<file path="src/rtl/regfile_sb.sv">
// Multi-port integer register file with same-cycle write bypass and a per-register
// busy scoreboard that tracks destinations with an outstanding producer.
module regfile_sb #(
  parameter int XLEN     = 32,
  parameter int NREGS    = 32,
  parameter int NRD      = 2,
  parameter int NWR      = 1,
  parameter int BYPASS   = 1,
  parameter int ZERO_REG = 1,
  localparam int AW      = $clog2(NREGS)
) (
  input  logic                clk,
  input  logic                rst_n,
  input  logic [NRD*AW-1:0]   rd_addr,
  output logic [NRD*XLEN-1:0] rd_data,
  output logic [NRD-1:0]      rd_busy,
  input  logic [NWR-1:0]      wr_en,
  input  logic [NWR*AW-1:0]   wr_addr,
  input  logic [NWR*XLEN-1:0] wr_data,
  input  logic                alloc_en,
  input  logic [AW-1:0]       alloc_addr
);

  logic [XLEN-1:0] r_regs [NREGS];
  logic            r_busy [NREGS];

  logic [AW-1:0]   w_wr_addr [NWR];
  logic [XLEN-1:0] w_wr_data [NWR];

  // An address is writable/readable only if it exists and is not the hardwired zero.
  function automatic logic addr_ok(input logic [AW-1:0] a);
    return (32'(a) < NREGS) && !((ZERO_REG != 0) && (a == '0));
  endfunction

  genvar gi;
  generate
    for (gi = 0; gi < NWR; gi++) begin : g_wr_unpack
      assign w_wr_addr[gi] = wr_addr[gi*AW +: AW];
      assign w_wr_data[gi] = wr_data[gi*XLEN +: XLEN];
    end
  endgenerate

  // Later assignments win: higher write ports override lower ones, alloc overrides writes.
  always_ff @(posedge clk or negedge rst_n) begin
    if (!rst_n) begin
      for (int i = 0; i < NREGS; i++) begin
        r_regs[i] <= '0;
        r_busy[i] <= 1'b0;
      end
    end else begin
      for (int w = 0; w < NWR; w++) begin
        if (wr_en[w] && addr_ok(w_wr_addr[w])) begin
          r_regs[w_wr_addr[w]] <= w_wr_data[w];
          r_busy[w_wr_addr[w]] <= 1'b0;
        end
      end
      if (alloc_en && addr_ok(alloc_addr)) begin
        r_busy[alloc_addr] <= 1'b1;
      end
    end
  end

  generate
    for (gi = 0; gi < NRD; gi++) begin : g_rd
      logic [AW-1:0]   w_ra;
      logic [XLEN-1:0] w_data;
      logic            w_busy;

      assign w_ra = rd_addr[gi*AW +: AW];

      always_comb begin
        w_data = '0;
        w_busy = 1'b0;
        if (rst_n && addr_ok(w_ra)) begin
          w_data = r_regs[w_ra];
          w_busy = r_busy[w_ra];
          if (BYPASS != 0) begin
            for (int w = 0; w < NWR; w++) begin
              if (wr_en[w] && (w_wr_addr[w] == w_ra)) begin
                w_data = w_wr_data[w];
                w_busy = 1'b0;
              end
            end
          end
        end
      end

      assign rd_data[gi*XLEN +: XLEN] = w_data;
      assign rd_busy[gi]              = w_busy;
    end
  endgenerate

endmodule

</file>
<file path="config.mk">
export PLATFORM = ihp-sg13g2
export DESIGN_NAME = regfile_sb
export DESIGN_NICKNAME = d
export VERILOG_FILES = /design/src/rtl/regfile_sb.sv
export SDC_FILE = /design/constraint.sdc
export NUM_CORES = 2
export LEC_CHECK = 0
export BUFFER_PORTS_ARGS = -buffer_cell sg13g2_buf_2
export CORE_MARGIN = 18
export CORE_UTILIZATION = 28
export CTS_CLUSTER_DIAMETER = 100
export DETAILED_ROUTE_END_ITERATION = 10
export PLACE_DENSITY = 0.5
export SYNTH_ARGS = -nofsm -noshare
export SYNTH_HDL_FRONTEND = slang
export SYNTH_SLANG_ARGS = --single-unit
</file>
<file path="constraint.sdc">
create_clock -name clk -period 1.4 [get_ports clk]
set_clock_uncertainty 0.1 [all_clocks]
set_input_delay 0.07 -clock clk [delete_from_list [all_inputs] [get_ports clk]]
set_output_delay 0.07 -clock clk [all_outputs]
set_load 0.02 [all_outputs]
</file>
# --- Yosys cells after proc, flatten, opt, wreduce, memory -nomap -nowiden ---
# Cells that the tools add are included.
# W data, S select, Z words.
totals:
  register_bits: 1056
  out_inout_bits: 66
  word_cells: 124
classes:
  magnitude_cmp: 6
  eq_ne: 2
  n_mux: 29
  bitwise_logic: 7
  n_reduce_logical: 16
ops:
  columns: ["operator", "count"]
  rows:
  - ["$bwmux W1024", 1]
  - ["$mux W32", 11]
  - ["$bmux W32 S5", 2]
  - ["$demux W32 S5", 1]
  - ["$and A32 B32 Y32", 1]
  - ["$not A32 Y32", 1]
  - ["$or A32 B32 Y32", 1]
  - ["$ge A6 B6 Y1 const B", 4]
  - ["$not A5 Y6", 4]
  - ["$logic_not A5 Y1", 4]
  - ["$lt A6 B1 Y1 const B", 2]
  - ["$bmux W1 S5", 2]
  - ["$demux W1 S5", 2]
  - ["$eq A5 B5 Y1", 2]
  - ["$mux W1", 10]
  - ["$logic_and A1 B1 Y1", 8]
  - ["$logic_not A1 Y1", 4]

# --- Depth between registers and ports, before layout ---
depth:
  word_depth: 10
  ltp_mapped: 10
  ltp_nobuf: 6

# --- Worst setup path before layout ---
# No wires, ideal clock.
synth_timing:
  path_type: "in2out"
  from: "in rd_addr[2]"
  to: "out rd_data[15]"
  arrival_time_ns: 1.137
  slack_ns: 0.093
  stages: 8
  path_cell_list: "buf_8 -> buf_8 -> buf_8 -> buf_4 -> mux4_1 -> a221oi_1 -> nand4_1 -> nor2b_1"
synth_via:
  elab_chain_len: 6
  elab_cells_between_ends: 11
  classes_between: "eq/ne: 1; mux: 5; bitwise: 1; reduce/logical: 4"
synth_rtl:
  columns: ["element", "line_no", "text"]
  rows:
  - ["start, declared", "14", "input logic [NRD*AW-1:0] rd_addr,"]
  - ["$not A5 Y6 (implied by the code)", "75", "w_data = r_regs[w_ra];"]
  - ["$bmux W32 S5", "75", null]
  - ["$mux W32 (implied by the code) (2 in a row)", "75", null]
  - ["$mux W32", "79", "if (wr_en[w] && (w_wr_addr[w] == w_ra)) begin"]
  - ["$mux W32 (*)", "74", "if (rst_n && addr_ok(w_ra)) begin"]
  - ["end, declared", "15", "output logic [NRD*XLEN-1:0] rd_data,"]
# Mark *: on every way between the ends. The rest lies on a longest branch, timed or not. The select of a mux whose other input is x is not followed.

# --- Worst setup path after layout ---
layout_timing:
  from: "reg r_regs[335] in the netlist's numbering"
  to: "out rd_data[15]"
layout_via:
  elab_chain_len: 5
layout_rtl:
  columns: ["element", "line_no", "text"]
  rows:
  - ["start, declared", "24", "logic [XLEN-1:0] r_regs [NREGS];"]
  - ["start signal, assigned by index", "53", "r_regs[w_wr_addr[w]] <= w_wr_data[w];"]
  - ["$bmux W32 S5", "75", null]
  - ["$mux W32 (implied by the code) (2 in a row)", "75", null]
  - ["$mux W32", "79", null]
  - ["$mux W32", "74", null]
# No other way between the ends. The select of a mux whose other input is x is not followed.

==> flow_summary.ini <==
[run_status]
status = complete, but fails checks
violations = max-fanout violations, negative setup slack

[sta]
hold_slack_ps = 112
timing_max_transition_violations_final = 0
unrepaired_setup_endpoints_after_global_routing = true
final_min_period_over_clock_period_pct = 139
finalWorstSetupSlack_ps = -551
min_period_ps = 1950
fanout_violations = 2
finalSetupTns_ps = -20800
fmax_ghz = 0.513
final-setup-viol-count = 66
relSlewSlack_pct = 82.0
tightestPinTransition_ps = 451
final_report_hold_violation_count = 0

[grt]
grt_pass1_wl_um = 437000
gr_util_all_layers_pct = 9.67
initial_antenna_violation_count = 3
via_count_of_the_first_global_routing_pass = 44312
grt_start_max_net_pins = 17
gr-total-overflow = 0

[place]
pre_cts_ws_ps = -769
gp_routability_congestion = 0.482
dp_hpwl_um = 247000
numPortBuffers = 121
place.detailed.instances = 5186

[drt]
vias = 41439
drt-vias-per-instance = 7.53
drt_first_iter_violations = 2428
remaining_drc_errors = 0
firstDrtPassIters = 5
route.detailed.wl_per_inst_um = 58.3
wirelength_um = 320000
drt.antenna.violating_nets = 0

[die]
row_count = 160
start_util_pct = 28.2
pin_count = 122
die_x_um = 645
die_h_um = 645
die-area_um2 = 417000
tap_cells = 0
fp.coreArea_um2 = 368000

[pwr]
power.net_switching_mw = 18.4
pwr-share-seq_pct = 53.8
vdd.ir_drop.worst_mv = 15.9
clock_power_share_pct = 31.3
sw_frac_of_total_pct = 19.7
power_total_mw = 93.1
p_leak_nw = 16100
power_frac_comb_pct = 14.9
int_power_mw = 74.7
power_density_nw_per_um2 = 720

[critical_path]
critical_path_start_type = register
endpoint_kind = output pin
worstSetupPathType = register to output pin
biggest_fanout_along_the_worst_timing_path = 2
worstPathArrival_ps = 1780
worst-endpoint-required_ps = 1230

[synth]
synthesis.yosys.warnings = 1
netlist-cell-type-count = 35
syn-cell-area_um2 = 104000
ys_seq_area_share_pct = 48.2
postSynthAreaPerCell_um2 = 25.1
synth-seq-cells = 1023
synthesis.instances = 4147
synth_fp_nets = 4203

[final_layout]
mostFrequentLayoutCells = mux2_1 (1140), dfrbpq_1 (840), buf_1 (754)
layoutNonFillerInstCount = 5500
fill_cells = 22310
most_common_library_cell_in_the_layout_ignoring_fill_and_taps = mux2_1
nNetsFinal = 5543
layout_area_overhead_pct = 24.4
final_layout_size_suffix_gt1_share_pct = 25.1

[clock_tree]
insertion_delay_ps = 440
tritoncts_sinks = 1023
h_tree_depth = 5
tritoncts.num_buffers = 179
tritoncts = done
buffer_levels_on_the_longest_clock_path = 4
clock_transition_at_path_regs_ps = 20
cts_root_buf = buf_16

[job]
max_cap_check_violation_count = 0

[min_path]
timing.hold.worst.class = primary input to register
-- state kept, by name, summed over array words and instances (netlist names) --
signal,cells
r_busy,31
r_regs,992
-- repair_timing --
item | 4_1_cts | 5_1_grt
pin swaps | 179 | 132
setup endpoints to repair | 66 | 67
setup buffers | 74 | 23
gates resized for setup | 351 | 118
hold buffers | 42 | 0
hold endpoints to repair | 641 | 0
-- critical path: stages, from the launching register on --
cell and delay (ps):
dfrbpq_1 180, mux4_1 190, o21ai_1 100, a21oi_1 70, a221oi_1 110, buf_2 130
nand4_1 310, nor2b_1 150, buf_2 100
-- synth_stat cells --
cell,n,area [µm²]
buf_4,153,2220
nor2_2,2,21.8
a21oi_1,88,798
o21ai_1,184,1670
mux4_1,431,16400
buf_8,97,2290
buf_2,108,980
a221oi_1,88,1280
nor2_1,108,784
and3_1,3,38.1
a21o_1,36,457
buf_16,2,90.7
nor3_1,25,227
nor4_2,2,43.5
a22oi_1,117,1270
nand4_1,21,229
nor2b_2,3,38.1
nand3b_1,5,63.5
or4_1,4,58.1
buf_1,175,1270
or3_1,7,88.9
mux2_1,1142,20700
and2_1,14,127
and4_1,2,29.0
inv_2,2,14.5
nor4_1,15,163
inv_1,10,54.4
or2_1,14,127
xnor2_1,2,29.0
nor2b_1,62,562
nand3_1,33,299
dfrbpq_1,1023,50100
nand2b_1,74,671
nand2_1,87,631
xor2_1,8,116
-- routing by layer --
| metal | vias up | routed length (µm) | track usage (%) | part of all wire, % |
|---|---|---|---|---|
| Metal5 | - | 125 | 0.00322 | 0.039 |
| Metal4 | 15 | 8900 | 0.374 | 2.8 |
| Metal3 | 929 | 157000 | 17.3 | 49 |
| Metal2 | 20784 | 154000 | 21.3 | 48 |
| Metal1 | 19711 | - | - | - |
-- final timing paths --
kind	start	endpoint	slack (ps)	depth (start not counted)
min in group asynchronous	rst_n	r_regs[410]	160	4
worst min register to register	r_busy[24]	r_busy[24]	200	2
worst max register to register	r_busy[18]	r_busy[18]	480	3
worst min-delay path	wr_en	r_regs[952]	110	6
max in group asynchronous	rst_n	r_regs[172]	230	8
worst max-delay path	r_regs[335]	rd_data[15]	-550	8
-- power by group through the flow --
stage          sequential, mW  combinational, mW  clock (mW)
2_1_floorplan            49.0               8.70           0
3_3_place_gp             50.0               12.9           0
3_5_place_dp             50.1               13.0           0
4_1_cts                  49.9               13.7        29.1
5_1_grt                  50.5               14.8        30.2
6_report                 50.1               13.9        29.1
-- area by class of cell --
class	count	area [µm²]	share of cell area (%)
flip-flops and latches	1023	50400	39.0
multi-input cells	2577	47500	36.7
repair buffers	1694	22900	17.7
clock buffers	184	8320	6.44
inverters	12	68.9	0.0533
diodes	8	43.5	0.0337
clock inverters	2	10.9	0.00842
-- metrics by stage --
stage / cell area [µm²] / utilization (%)
after floorplan: 104000 / -
after global placement: 117000 / 31.8
after detailed placement: 117000 / 31.8
after CTS: 129000 / 34.9
after global routing: 129000 / 35.1
final: 129000 / 35.1
-- cell families after synthesis --
family                 after synthesis  synth area share [%]
AND/OR/NAND/NOR                    481                  4.04
multiplexers                      1573                  35.7
flip-flops                        1023                  48.2
buffers and inverters              547                  6.65
XOR/XNOR                            10                 0.140
AO/OA/AOI/OAI                      513                  5.26
Power figures use the tool's default switching activity.
